--- config.mk ---
export PLATFORM = ihp-sg13g2
export DESIGN_NAME = pipe_hazard_ctrl
export DESIGN_NICKNAME = d
export VERILOG_FILES = /design/src/rtl/hazard_pkg.sv /design/src/rtl/hazard_raw_cmp.sv /design/src/rtl/pipe_hazard_ctrl.sv
export SDC_FILE = /design/constraint.sdc
export NUM_CORES = 1
export LEC_CHECK = 0
export ABC_AREA = 1
export ABC_CLOCK_PERIOD_IN_PS = 2600
export BUFFER_PORTS_ARGS = -buffer_cell sg13g2_buf_1
export CORE_AREA = 20 20 144 147
export DETAILED_ROUTE_END_ITERATION = 8
export DIE_AREA = 0 0 164 167
export PLACE_DENSITY_LB_ADDON = 0.08
export SKIP_LAST_GASP = 1
export SYNTH_ARGS = -nofsm -noshare
export SYNTH_HDL_FRONTEND = slang
export SYNTH_SLANG_ARGS = --single-unit
--- constraint.sdc ---
create_clock -name clk_i -period 2.6 [get_ports clk_i]
set_input_delay 0.52 -clock clk_i [delete_from_list [all_inputs] [get_ports clk_i]]
set_output_delay 0.52 -clock clk_i [all_outputs]
set_load 0.05 [all_outputs]
--- src/rtl/hazard_pkg.sv ---
// Shared types for the pipeline hazard/stall controller.
package hazard_pkg;

    localparam int unsigned REG_ADDR_W = 5;

    typedef enum logic [1:0] {
        RUN      = 2'd0,
        MC_BUSY  = 2'd1,
        MEM_WAIT = 2'd2
    } hz_state_e;

    // Pipeline stage tags, used only for debug visibility.
    typedef enum logic [2:0] {
        STG_IF  = 3'd0,
        STG_ID  = 3'd1,
        STG_EX  = 3'd2,
        STG_MEM = 3'd3,
        STG_WB  = 3'd4
    } hz_stage_e;

endpackage

--- src/rtl/hazard_raw_cmp.sv ---
// RAW match of one producer stage against the ID-stage source registers.
module hazard_raw_cmp
    import hazard_pkg::*;
(
    input  logic [REG_ADDR_W-1:0] rd_addr,
    input  logic                  rd_wren,
    input  logic [REG_ADDR_W-1:0] rs1_addr,
    input  logic [REG_ADDR_W-1:0] rs2_addr,
    input  logic                  uses_rs1,
    input  logic                  uses_rs2,
    output logic                  match
);

    // x0 is hardwired zero, so writes to it never create a dependency.
    assign match = rd_wren && (rd_addr != '0) &&
                   (((rd_addr == rs1_addr) && uses_rs1) ||
                    ((rd_addr == rs2_addr) && uses_rs2));

endmodule

--- src/rtl/pipe_hazard_ctrl.sv ---
// Pipeline hazard/stall controller: RAW detection, multi-cycle EX stall,
// data-memory wait freeze with timeout, and saturating perf counters.
module pipe_hazard_ctrl
    import hazard_pkg::*;
#(
    parameter int unsigned FWD_EN      = 0,
    parameter int unsigned RF_BYPASS   = 0,
    parameter int unsigned MEM_TIMEOUT = 64,
    parameter int unsigned CNT_W       = 16
) (
    input  logic                  clk_i,
    input  logic                  rst_i,
    input  logic [REG_ADDR_W-1:0] id_rs1_addr_i,
    input  logic [REG_ADDR_W-1:0] id_rs2_addr_i,
    input  logic                  id_uses_rs1_i,
    input  logic                  id_uses_rs2_i,
    input  logic [REG_ADDR_W-1:0] ex_rd_addr_i,
    input  logic                  ex_rd_wren_i,
    input  logic [REG_ADDR_W-1:0] mem_rd_addr_i,
    input  logic                  mem_rd_wren_i,
    input  logic [REG_ADDR_W-1:0] wb_rd_addr_i,
    input  logic                  wb_rd_wren_i,
    input  logic                  ex_is_load_i,
    input  logic                  ex_redirect_i,
    input  logic                  ex_mc_start_i,
    input  logic                  ex_mc_done_i,
    input  logic                  mem_req_i,
    input  logic                  mem_ack_i,
    output logic                  pc_en_o,
    output logic                  id_en_o,
    output logic                  ex_en_o,
    output logic                  mem_en_o,
    output logic                  wb_en_o,
    output logic                  id_flush_o,
    output logic                  ex_flush_o,
    output logic                  mem_flush_o,
    output logic [1:0]            state_o,
    output logic                  mem_timeout_o,
    output logic [CNT_W-1:0]      stall_cnt_o,
    output logic [CNT_W-1:0]      flush_cnt_o
);

    localparam int unsigned WAIT_W = (MEM_TIMEOUT > 2) ? $clog2(MEM_TIMEOUT) : 1;
    localparam logic [WAIT_W-1:0] WAIT_LAST = WAIT_W'(MEM_TIMEOUT - 1);

    hz_state_e          state_q, state_d, ret_q, ret_d, eff_state;
    logic [WAIT_W-1:0]  wait_q, wait_d;
    logic               timeout_q, timeout_d;
    logic [CNT_W-1:0]   stall_q, flush_q;
    logic               ex_match, mem_match, wb_match, raw_hazard;
    logic               wait_expired, redirect_taken;

    hazard_raw_cmp u_cmp_ex (
        .rd_addr(ex_rd_addr_i), .rd_wren(ex_rd_wren_i),
        .rs1_addr(id_rs1_addr_i), .rs2_addr(id_rs2_addr_i),
        .uses_rs1(id_uses_rs1_i), .uses_rs2(id_uses_rs2_i), .match(ex_match)
    );
    hazard_raw_cmp u_cmp_mem (
        .rd_addr(mem_rd_addr_i), .rd_wren(mem_rd_wren_i),
        .rs1_addr(id_rs1_addr_i), .rs2_addr(id_rs2_addr_i),
        .uses_rs1(id_uses_rs1_i), .uses_rs2(id_uses_rs2_i), .match(mem_match)
    );
    hazard_raw_cmp u_cmp_wb (
        .rd_addr(wb_rd_addr_i), .rd_wren(wb_rd_wren_i),
        .rs1_addr(id_rs1_addr_i), .rs2_addr(id_rs2_addr_i),
        .uses_rs1(id_uses_rs1_i), .uses_rs2(id_uses_rs2_i), .match(wb_match)
    );

    assign raw_hazard = (FWD_EN != 0) ? (ex_match && ex_is_load_i)
                      : (ex_match || mem_match || (wb_match && (RF_BYPASS == 0)));

    assign wait_expired = (state_q == MEM_WAIT) && !mem_ack_i && (wait_q == WAIT_LAST);
    assign eff_state    = (state_q == MEM_WAIT) ? ret_q : state_q;

    always_comb begin
        state_d        = state_q;
        ret_d          = ret_q;
        wait_d         = wait_q;
        timeout_d      = timeout_q;
        redirect_taken = 1'b0;
        pc_en_o        = 1'b1;
        id_en_o        = 1'b1;
        ex_en_o        = 1'b1;
        mem_en_o       = 1'b1;
        wb_en_o        = 1'b1;
        id_flush_o     = 1'b0;
        ex_flush_o     = 1'b0;
        mem_flush_o    = 1'b0;

        if ((state_q == MEM_WAIT) && !mem_ack_i && !wait_expired) begin
            {pc_en_o, id_en_o, ex_en_o, mem_en_o, wb_en_o} = '0;
            wait_d = wait_q + 1'b1;
        end else if ((state_q != MEM_WAIT) && mem_req_i && !mem_ack_i) begin
            // The entry cycle is already frozen, so it counts as the first wait cycle.
            {pc_en_o, id_en_o, ex_en_o, mem_en_o, wb_en_o} = '0;
            state_d = MEM_WAIT;
            ret_d   = state_q;
            wait_d  = WAIT_W'(1);
        end else begin
            // Release cycle of a wait is decoded as the state it interrupted.
            wait_d  = '0;
            state_d = RUN;
            if (wait_expired) begin
                timeout_d   = 1'b1;
                mem_flush_o = 1'b1;
            end
            if (!ex_mc_done_i && ((eff_state == MC_BUSY) || ex_mc_start_i)) begin
                pc_en_o     = 1'b0;
                id_en_o     = 1'b0;
                ex_en_o     = 1'b0;
                mem_flush_o = 1'b1;
                state_d     = MC_BUSY;
            end else if (ex_redirect_i) begin
                id_flush_o     = 1'b1;
                ex_flush_o     = 1'b1;
                redirect_taken = 1'b1;
            end else if (raw_hazard) begin
                pc_en_o    = 1'b0;
                id_en_o    = 1'b0;
                ex_flush_o = 1'b1;
            end
        end
    end

    always_ff @(posedge clk_i or posedge rst_i) begin
        if (rst_i) begin
            state_q   <= RUN;
            ret_q     <= RUN;
            wait_q    <= '0;
            timeout_q <= 1'b0;
            stall_q   <= '0;
            flush_q   <= '0;
        end else begin
            state_q   <= state_d;
            ret_q     <= ret_d;
            wait_q    <= wait_d;
            timeout_q <= timeout_d;
            if (!pc_en_o && (stall_q != '1)) stall_q <= stall_q + 1'b1;
            if (redirect_taken && (flush_q != '1)) flush_q <= flush_q + 1'b1;
        end
    end

    assign state_o       = state_q;
    assign mem_timeout_o = timeout_q;
    assign stall_cnt_o   = stall_q;
    assign flush_cnt_o   = flush_q;

endmodule

# Yosys cells after proc, flatten, opt, wreduce, memory -nomap -nowiden
# Cells that the tools add are included.
# word_totals
reg_bits,43
output_inout_bits,43
wordCells,86
# op_classes
addsub,3
n_eq_ne,12
n_mux,28
bitwise_logic,2
n_reduce_logical,35
# ops
cell,count
"16-bit by 1-bit adder with 16-bit output, second input constant",2
"16-bit != test, second input constant",2
5-bit equality test,6
1-bit two-way mux,25
1-bit logical AND,20
5-bit nonzero test,3
"6-bit by 1-bit adder with 6-bit output, second input constant",1
"6-bit equality test, second input constant",1
1-bit logical OR,6
6-bit two-way mux,1
1-bit logical NOT,4
2-bit two-way mux,2
3-bit AND reduction,1
"2-bit by 1-bit equality test with 1-bit output, second input constant",1
"2-bit equality test, second input constant",1
"2-bit != test, second input constant",1
1-bit NOT,2
2-bit AND reduction,1

# Depth between registers and ports, before layout
# Gate-level depths: netlist (run 1).
# depth
ltp_word,13
ltp_mapped,17

# By module
# From an unflattened synthesis (run 1), not the netlist that was laid out.
# hier_totals
hier_cells,362
hier_area_um2,5082.1
# by_module_without_submodules
mod,n_inst,cells_each,area_per_inst_um2,seq_area_each_um2
pipe_hazard_ctrl,1,251,4129.6,2106.5
hazard_raw_cmp,3,37,317.5,0.0

# Least setup slack after synthesis (run 1)
# No wires, ideal clock.
# synth_path
path_kind,input to output
from,input port mem_ack_i
to,output port pc_en_o
arrival_ps,1738
required_ps,2080
path_slack_ps,342
path_stages,9
n_path_buf,1
path_cell_list,nor2_1 > inv_1 > a21oi_1 > inv_2 > nand2_1 > nor2b_2 > nand2_2 > inv_1 > buf_1
# synth_via
elab_chain_len,6
elab_cells_between_ends,8
classes_between,2 x mux; 6 x reduce/logical
# synth_lines
item,line,text
from (decl),pipe_hazard_ctrl.sv:28,"input logic mem_ack_i,"
1-bit logical NOT (*),"pipe_hazard_ctrl.sv:72, pipe_hazard_ctrl.sv:90, pipe_hazard_ctrl.sv:93",
1-bit logical AND,"pipe_hazard_ctrl.sv:72, pipe_hazard_ctrl.sv:90",
1-bit logical AND,pipe_hazard_ctrl.sv:72,assign wait_expired = (state_q == MEM_WAIT) && !mem_ack_i && (wait_q == WAIT_LAST);
1-bit logical NOT,pipe_hazard_ctrl.sv:90,if ((state_q == MEM_WAIT) && !mem_ack_i && !wait_expired) begin
1-bit logical AND,pipe_hazard_ctrl.sv:90,
1-bit two-way mux (*),--,
to (decl),pipe_hazard_ctrl.sv:29,"output logic pc_en_o,"
# Mark *: on every way between the ends. The rest lies on a longest branch, timed or not.

# Worst setup path after layout (run 1)
# layout_path
from,register wait_q[0]
to,output port id_flush_o
# layout_via
elab_chain_len,5
# layout_lines
item,line,text
from (decl),pipe_hazard_ctrl.sv:47,"logic [WAIT_W-1:0] wait_q, wait_d;"
from (signal assigned),pipe_hazard_ctrl.sv:136,wait_q <= wait_d;
6-bit equality test,pipe_hazard_ctrl.sv:72,
1-bit logical AND,pipe_hazard_ctrl.sv:72,
1-bit logical NOT,pipe_hazard_ctrl.sv:90,
1-bit logical AND,pipe_hazard_ctrl.sv:90,
1-bit two-way mux,pipe_hazard_ctrl.sv:90,
to (decl),pipe_hazard_ctrl.sv:34,"output logic id_flush_o,"
# No other way between the ends.

==> results.txt, run 1 <==
Max Slew Vio Count - 0
Cell Pwr Density - 312.7 nW/um2
Die H - 167 um
Residual DRC - 0
Synth Cell Area - 4981 um2
routed wire length - 10250 um
Final Hold Viols - 0
IO Port Bufs - 79
clk buf depth - 2
Overall Global Routing Usage - 0.05357
top-count cell post-synth - nand2_1
Final Setup Violations - 0
CTS tree - built
CTS buffer count - 9
Cells after Synth - 357
status - finished, final reports clean
dpl ws - 0.3819 ns
Setup CP Type - register to output pin
clock root buffer master - buf_4
maximum level of the CTS H-tree - 3
#FFs+latches synth - 43
Worst setup SP type - register
FP Rows - 32
top area cells in the synthesized netlist - dfrbpq_1, nand2_1, nand2_2
vias - 2413
cell accounting for the most synthesized area - dfrbpq_1
Reg area - 2107 um2
ANT cells - 0
area share of the leading cell type in the synthesized netlist - 0.4230
final worst slack - 0.2781 ns
post-CTS setup buffers - 0
die width - 164 um
setup_tns - 0 ns
Max Cap Viol - 0
Hold WS - 0.2881 ns
ANT nets after route - 0
dpl hpwl - 8279 um
Overflow after GRT - 0
antenna violations before repair - 0
critical path peak fanout - 7
sequential area share after synthesis - 0.4230
Iteration-0 DRC Markers - 78
unique cell type count in the Yosys netlist - 27
share of cells above drive strength 1 - 0.1116
Rel. slew slack - 0.8976
Core ar. - 14980 um2
Period minus WS final - 2.322 ns
clk_skew - 0.006144 ns
Worst-Skew Late Latency - 0.23 ns
multi-input logic area - 2529 um2
Syn-to-layout area delta - 15.08%
largest net degree at the start of global routing - 9
DRT Pass-1 Iters - 4
Post-synth top cells - nand2_1, inv_1, dfrbpq_1
Crit path arrival time - 1.80 ns
Clock transition at path regs - 0.05 ns
number of global-route vias before repair - 2699
routed length per instance - 22.43 um
Syn Area/Cell - 13.95 um2
Net Count, Synth - 395
Initial Util - 0.3325
maximum VDD drop - 4393 uV
Clock Sinks - 43
GP Congestion - 0.5480
post-cts gate resize count - 0
Lkg Pwr - 590.4 nW
top_reg_cell synth - dfrbpq_1
tap cells - 0
max-fanout violation count - 0
DR vias/cell - 5.280
nets@finish - 492
first-pass GRT wire length - 16780 um
HP Class - register to register
Period Utilization, post-route - 0.8930
Critical Path End Type - output pin
IO Pins - 81
Fillers - 1002
Worst-Margin Slew - 0.2569 ns
Synth Warn # - 1
area of the die - 27390 um2
Post-CTS Hold Fix Bufs - 0
achievable frequency - 0.4307 GHz
Critical Path RT - 2.08 ns
RSZ-0062 raised after global routing - no
==> path summary, 6_finish.rpt <==
check	cells after the start	endpoint	from	slack (ns)
setup / recovery	15	id_flush_o	wait_q[0]$_DFF_PP0_	0.28
hold / removal	1	mem_timeout_o$_DFFE_PP0P_	mem_timeout_o$_DFFE_PP0P_	0.29
setup reg to reg	15	stall_cnt_o[1]$_DFFE_PP0P_	stall_cnt_o[0]$_DFFE_PP0P_	0.53
hold reg to reg	1	mem_timeout_o$_DFFE_PP0P_	mem_timeout_o$_DFFE_PP0P_	0.29
max in group asynchronous	4	flush_cnt_o[13]$_DFFE_PP0P_	rst_i	1.33
min in group asynchronous	2	stall_cnt_o[3]$_DFFE_PP0P_	rst_i	0.66
==> through the flow <==
step / utilization / total power, mW / instance area, um2 / instances
6_report: 0.3826 / 1.792 / 5732 / 457
5_1_grt: 0.3826 / 1.889 / 5732 / 457
4_1_cts: 0.3825 / 1.815 / 5730 / 457
3_5_place_dp: 0.3720 / 1.516 / 5572 / 443
3_3_place_gp: 0.3720 / 1.510 / 5572 / 443
2_1_floorplan: - / 1.397 / 4981 / 357
==> logic make-up (layout without fill, tap and decap cells) <==
group / count (synthesis) / after routing / share of synthesized area
muxes: 1 / 1 / 0.003643
and+or+nand+nor: 197 / 197 / 0.3519
buffers and inverters: 54 / 154 / 0.06922
AOI/OAI and AO/OA: 29 / 29 / 0.05610
DFF: 43 / 43 / 0.4230
xor gates and xnor gates: 33 / 33 / 0.09617
==> cells in the final DEF, fill, tap and decap left out, drive strengths merged, types with 14 or more instances in the layout <==
cell    count
nor3       16
dfrbpq     43
nand2      89
nor2       31
xnor2      19
inv        51
buf       103
xor2       14
a21oi      14
nand3      33
==> routing by layer <==
metal	part of all wire	wire length, um	up-vias	GRT usage
Metal3	0.48	4926	4	0.09350
Metal5	0	0	-	0
Metal2	0.52	5300	1035	0.1234
Metal4	0.0023	24	0	0
Metal1	-	-	1374	-
==> where the power goes <==
group / switching, mW / internal, mW / total [mW]
Combinational: 0.295 / 0.141 / 0.436
Clock: 0.164 / 0.133 / 0.297
Sequential: 0.0611 / 0.998 / 1.06
==> worst max-delay path, stage by stage, from the launching register on <==
cell and delay, ns:
dfrbpq_1 0.21, nand2_1 0.06, inv_1 0.06, nand2_1 0.05, inv_1 0.06, nand2_1 0.05, inv_1 0.06, nand2_1 0.07
inv_1 0.05, a21oi_1 0.07, inv_2 0.06, nand2_1 0.13, nor2b_2 0.15, nand2_2 0.15, inv_2 0.11, buf_1 0.24
==> layout make-up <==
type	count	area share
multi-input combinational	260	0.4413
sequential	43	0.3675
timing repair buffer	94	0.1193
inverter	46	0.04432
clock buffer	9	0.02279
clock inverter	5	0.004748
==> sequential cells by signal, indices dropped and copies added (netlist names) <==
register and count:
mem_timeout_o 1, wait_q 6, stall_cnt_o 16, state_o 2
flush_cnt_o 16, ret_q 2
Note: power is estimated with default switching activity, not from simulation.
==> run 2: changes to the inputs <==
--- a/config.mk
+++ b/config.mk
@@ -5,12 +5,11 @@
 export SDC_FILE = /design/constraint.sdc
 export NUM_CORES = 1
 export LEC_CHECK = 0
-export ABC_AREA = 1
 export ABC_CLOCK_PERIOD_IN_PS = 2600
 export BUFFER_PORTS_ARGS = -buffer_cell sg13g2_buf_1
-export CORE_AREA = 20 20 144 147
+export CORE_AREA = 20 20 136 139
 export DETAILED_ROUTE_END_ITERATION = 8
-export DIE_AREA = 0 0 164 167
+export DIE_AREA = 0 0 156 159
 export PLACE_DENSITY_LB_ADDON = 0.08
 export SKIP_LAST_GASP = 1
 export SYNTH_ARGS = -nofsm -noshare
==> results.txt, run 2 <==
Max Cap Viol - 0
CTS tree - built
achievable frequency - 0.4715 GHz
tap cells - 0
Syn-to-layout area delta - 16.81%
reg2reg end - stall_cnt_o[0]$_DFFE_PP0P_
ANT nets after route - 0
post-layout utilization of the core - 0.3873
Internal Power - 1.283 mW
clock power share - 0.161
critical path peak fanout - 3
Metal4 routed wirelength - 27 um
first-pass GRT wire length - 13410 um
GP Congestion - 0.5486
Period minus WS final - 2.121 ns
capture point of the worst path - pc_en_o
Worst-Margin Slew - 0.3742 ns
maximum VDD drop - 3683 uV
DR vias/cell - 5.558
Die H - 159 um
Clock transition at path regs - 0.04 ns
Syn Area/Cell - 17.97 um2
final worst slack - 0.4792 ns
Clock Sinks - 43
FF-to-FF path depth - 8
Rel. slew slack - 0.8508
Setup CP Type - input port to output pin
Critical Path RT - 2.08 ns
DRT Pass-1 Iters - 3
CTS buffer count - 9
max-fanout violation count - 0
#FFs+latches synth - 43
share of cells above drive strength 1 - 0.04425
number of global-route vias before repair - 2077
commonest non-fill, non-tap cells in the layout - buf_1, dfrbpq_1, xnor2_1
nets@finish - 374
top-count cell post-synth - dfrbpq_1
Worst setup SP type - input port
sequential area share after synthesis - 0.4844
Final Hold Viols - 0
commonest non-fill, non-tap cell in the layout - buf_1
area share of the leading cell type in the synthesized netlist - 0.4844
sequential power share - 0.618
Max Slew Vio Count - 0
ANT cells - 0
Fillers - 855
IO Port Bufs - 79
Sw Pwr - 0.4894 mW
RSZ-0062 raised after global routing - no
die width - 156 um
Switching Fraction - 0.2760
multi-input logic area - 2101 um2
routed wire length - 8647 um
area of the die - 24800 um2
largest net degree at the start of global routing - 9
dpl ws - 0.4155 ns
Overall Global Routing Usage - 0.04872
routed length per instance - 25.51 um
clock root buffer master - buf_4
Synth Warn # - 1
Post-synth top cells - dfrbpq_1, xnor2_1, xor2_1
Worst-Skew Late Latency - 0.22 ns
HP Class - register to register
clk_skew - 0.003187 ns
Critical Path End Type - output pin
vias - 1884
Metal2 WL - 4436 um
Cells after Synth - 242
Lkg Pwr - 516.1 nW
Iteration-0 DRC Markers - 38
Final Setup Violations - 0
Net Count, Synth - 280
dpl hpwl - 7223 um
unique cell type count in the Yosys netlist - 33
clk buf depth - 2
top_reg_cell synth - dfrbpq_1
Cell Pwr Density - 349.0 nW/um2
antenna violations before repair - 0
FP Rows - 30
Reg area - 2107 um2
Post-CTS Hold Fix Bufs - 0
Synth Cell Area - 4349 um2
Initial Util - 0.3315
Detail Route Metal3 WL - 4183 um
Period Utilization, post-route - 0.8157
Residual DRC - 0
Logic pwr share - 0.220
post-CTS setup buffers - 0
post-cts gate resize count - 0
Worst R2R Setup Slack - 0.74 ns
crit path from - mem_rd_addr_i[2]
setup_tns - 0 ns
maximum level of the CTS H-tree - 3
status - finished, final reports clean
Crit path arrival time - 1.60 ns
Core ar. - 13120 um2
Overflow after GRT - 0
top area cells in the synthesized netlist - dfrbpq_1, xnor2_1, xor2_1
cell accounting for the most synthesized area - dfrbpq_1
worst flop-to-flop path startpoint - stall_cnt_o[2]$_DFFE_PP0P_
IO Pins - 81
==> run 2: area by class of cell <==
| type | count | share of cell area |
|---|---|---|
| flip-flops and latches | 43 | 0.4146 |
| clock buffers | 9 | 0.02571 |
| clock inverters | 5 | 0.005357 |
| multi-input cells | 181 | 0.4136 |
| inverters | 10 | 0.01071 |
| repair buffers | 91 | 0.1300 |
==> run 2: metrics by stage <==
step / hold slack (ns) / power (mW) / std cells / area (um2)
final: 0.2873 / 1.773 / 339 / 5080
after detailed placement: 0.2803 / 1.511 / 325 / 4922
after global routing: 0.3044 / 1.855 / 339 / 5080
after CTS: 0.2925 / 1.799 / 339 / 5080
after global placement: 0.2836 / 1.508 / 325 / 4922
after floorplan: 0.2732 / 1.392 / 242 / 4353
==> run 2: kinds of logic after synthesis <==
kind of cell,synth area share
and+or+nand+nor,0.2357
xor gates and xnor gates,0.2036
DFF,0.4844
AOI/OAI and AO/OA,0.03460
muxes,0.008344
buffers and inverters,0.03338
==> run 2: worst min path at each step <==
stage,start,to,slack [ns],cells past startpoint
2_1_floorplan,ret_q[1]$_DFFE_PP0P_,ret_q[1]$_DFFE_PP0P_,0.27,2
3_3_place_gp,stall_cnt_o[7]$_DFFE_PP0P_,stall_cnt_o[7]$_DFFE_PP0P_,0.28,1
3_5_place_dp,flush_cnt_o[3]$_DFFE_PP0P_,flush_cnt_o[3]$_DFFE_PP0P_,0.28,1
4_1_cts,flush_cnt_o[3]$_DFFE_PP0P_,flush_cnt_o[3]$_DFFE_PP0P_,0.29,1
5_1_grt,stall_cnt_o[8]$_DFFE_PP0P_,stall_cnt_o[8]$_DFFE_PP0P_,0.30,1
6_report,flush_cnt_o[3]$_DFFE_PP0P_,flush_cnt_o[3]$_DFFE_PP0P_,0.29,1
==> run 2: power groups by stage <==
stage	sequential [mW]	combinational (mW)	clock, mW
after floorplan	1.25	0.140	0
after global placement	1.11	0.399	0
after detailed placement	1.11	0.400	0
after CTS	1.10	0.400	0.299
after global routing	1.11	0.423	0.324
final	1.10	0.391	0.286
==> run 2: layer usage <==
layer,up-vias,global-route usage,share of wire
Metal4,0,0,0.0031
Metal3,10,0.08440,0.48
Metal2,816,0.1132,0.51
Metal5,-,0,0
Metal1,1058,-,-
==> run 2: worst max-delay path: stages <==
cell and delay [ns]:
buf_1 0.09, or4_1 0.21, o21ai_1 0.15, or3_1 0.12, nand4_1 0.19, inv_1 0.10, buf_1 0.22
==> run 3: changes to the inputs <==
--- a/config.mk
+++ b/config.mk
@@ -5,7 +5,7 @@
 export SDC_FILE = /design/constraint.sdc
 export NUM_CORES = 1
 export LEC_CHECK = 0
-export ABC_CLOCK_PERIOD_IN_PS = 2600
+export ABC_CLOCK_PERIOD_IN_PS = 2100
 export BUFFER_PORTS_ARGS = -buffer_cell sg13g2_buf_1
 export CORE_AREA = 20 20 136 139
 export DETAILED_ROUTE_END_ITERATION = 8
==> constraint.sdc (replaced) <==
create_clock -name clk_i -period 2.1 [get_ports clk_i]
set_input_delay 0.42 -clock clk_i [delete_from_list [all_inputs] [get_ports clk_i]]
set_output_delay 0.42 -clock clk_i [all_outputs]
set_load 0.05 [all_outputs]
==> results.txt, run 3 (synthesis results as in run 2) <==
status - finished, final reports clean
Lkg Pwr - 514.0 nW
Worst-Skew Late Latency - 0.22 ns
Worst-Margin Slew - 0.3939 ns
die width - 156 um
first-pass GRT wire length - 13660 um
Crit path arrival time - 1.47 ns
Worst R2R Setup Slack - 0.36 ns
Post-CTS Hold Fix Bufs - 0
Critical Path End Type - output pin
Max Cap Viol - 0
vias - 1873
IO Pins - 81
CP max stage delay - 0.25 ns
reg2reg end - stall_cnt_o[3]$_DFFE_PP0P_
worst flop-to-flop path startpoint - state_o[0]$_DFFE_PP0N_
CTS buffer count - 9
ANT cells - 0
setup_tns - 0 ns
Setup CP Type - register to output pin
Post-DP Area - 4982 um2
max-fanout violation count - 0
clk_skew - 0.004182 ns
CTS tree - built
Die H - 159 um
tap cells - 0
share of cells above drive strength 1 - 0.06087
GP Congestion - 0.5500
Rel. slew slack - 0.8429
Iteration-0 DRC Markers - 44
Final Setup Violations - 0
Residual DRC - 0
CP Cell Sequence - nand3_1, nor2_2, a221oi_1, buf_1, nor3_1, buf_1
Period minus WS final - 1.893 ns
Syn-to-layout area delta - 18.86%
FP Rows - 30
commonest non-fill, non-tap cell in the layout - buf_1
placed instance count - 328
Clock Sinks - 43
Overall Global Routing Usage - 0.04904
achievable frequency - 0.5283 GHz
Final Hold Viols - 0
Non-Filler Instances - 345
CP max stage cell - buf_1
Critical Path RT - 1.68 ns
Clock transition at path regs - 0.04 ns
dpl hpwl - 7232 um
crit path from - wait_q[0]$_DFF_PP0_
Overflow after GRT - 0
Design Area, Final - 5169 um2
CP dominant cell by count - buf_1
clk buf depth - 2
IO Port Bufs - 79
Core ar. - 13120 um2
number of global-route vias before repair - 2086
Period Utilization, post-route - 0.9013
capture point of the worst path - id_flush_o
Initial Util - 0.3315
HP Class - register to register
RSZ-0062 raised after global routing - no
DRT Pass-1 Iters - 4
maximum VDD drop - 3965 uV
antenna violations before repair - 0
critical path peak fanout - 5
routed length per instance - 25.14 um
nets@finish - 378
maximum level of the CTS H-tree - 3
ANT nets after route - 0
area of the die - 24800 um2
DR vias/cell - 5.429
routed wire length - 8672 um
Worst setup SP type - register
largest net degree at the start of global routing - 9
FF-to-FF path depth - 9
Max Slew Vio Count - 0
clock root buffer master - buf_4
commonest non-fill, non-tap cells in the layout - buf_1, dfrbpq_1, xnor2_1
Cell Pwr Density - 429.3 nW/um2
==> run 3: cell types whose count changed in the layout (fill, tap and decap cells not counted), sizes merged <==
cell,previous run,this run
buf,100,106
==> run 3: cell type report <==
cell class	count	area, um2
clock inverters	5	27.22
fillers	844	7949
inverters	10	56.25
flip-flops and latches	43	2108
clock buffers	11	145.2
repair buffers	95	731.2
multi-input cells	181	2101
==> run 3: per-layer routing <==
layer	wire [um]	up-vias	GRT usage	part of all wire
Metal5	0	-	0	0
Metal4	21	0	0	0.0024
Metal3	3947	8	0.08113	0.46
Metal2	4704	800	0.1188	0.54
Metal1	-	1065	-	-
==> run 3: report_power, final <==
group / switching [mW] / internal (mW)
combinational: 0.341 / 0.156
clock: 0.184 / 0.175
sequential: 0.0846 / 1.28
total: 0.609 / 1.61
==> run 3: worst min path at each step <==
stage / from / endpoint / cells after the start
after global placement: stall_cnt_o[4]$_DFFE_PP0P_ / stall_cnt_o[4]$_DFFE_PP0P_ / 1
after floorplan: ret_q[1]$_DFFE_PP0P_ / ret_q[1]$_DFFE_PP0P_ / 2
after detailed placement: stall_cnt_o[7]$_DFFE_PP0P_ / stall_cnt_o[7]$_DFFE_PP0P_ / 1
after CTS: stall_cnt_o[7]$_DFFE_PP0P_ / stall_cnt_o[7]$_DFFE_PP0P_ / 1
final: stall_cnt_o[8]$_DFFE_PP0P_ / stall_cnt_o[8]$_DFFE_PP0P_ / 1
after global routing: flush_cnt_o[11]$_DFFE_PP0P_ / flush_cnt_o[11]$_DFFE_PP0P_ / 1
==> run 3: what timing repair did <==
action                                 CTS  global route
setup buffers                            0             1
setup endpoints to repair                0             2
resized for setup                        0             0
endpoints found under the hold margin    0             0
==> run 3: per-stage QoR <==
stage            util  hold slack, ns  setup WS (ns)  power [mW]
5_1_grt        0.3941          0.3104        0.03403       2.328
4_1_cts        0.3929          0.2931        0.09447       2.249
3_3_place_gp   0.3798          0.2796        0.09799       1.881
2_1_floorplan       -          0.2732        0.03672       1.725
3_5_place_dp   0.3798          0.2813         0.1223       1.885
6_report       0.3941          0.2895         0.2072       2.219
==> run 3: worst max-delay path: cells and delay by family (launching register included) <==
kind | cells | cell delay [ns]
AOI/OAI and AO/OA | 1 | 0.21
and+or+nand+nor | 3 | 0.44
DFF | 1 | 0.22
buffers and inverters | 2 | 0.38
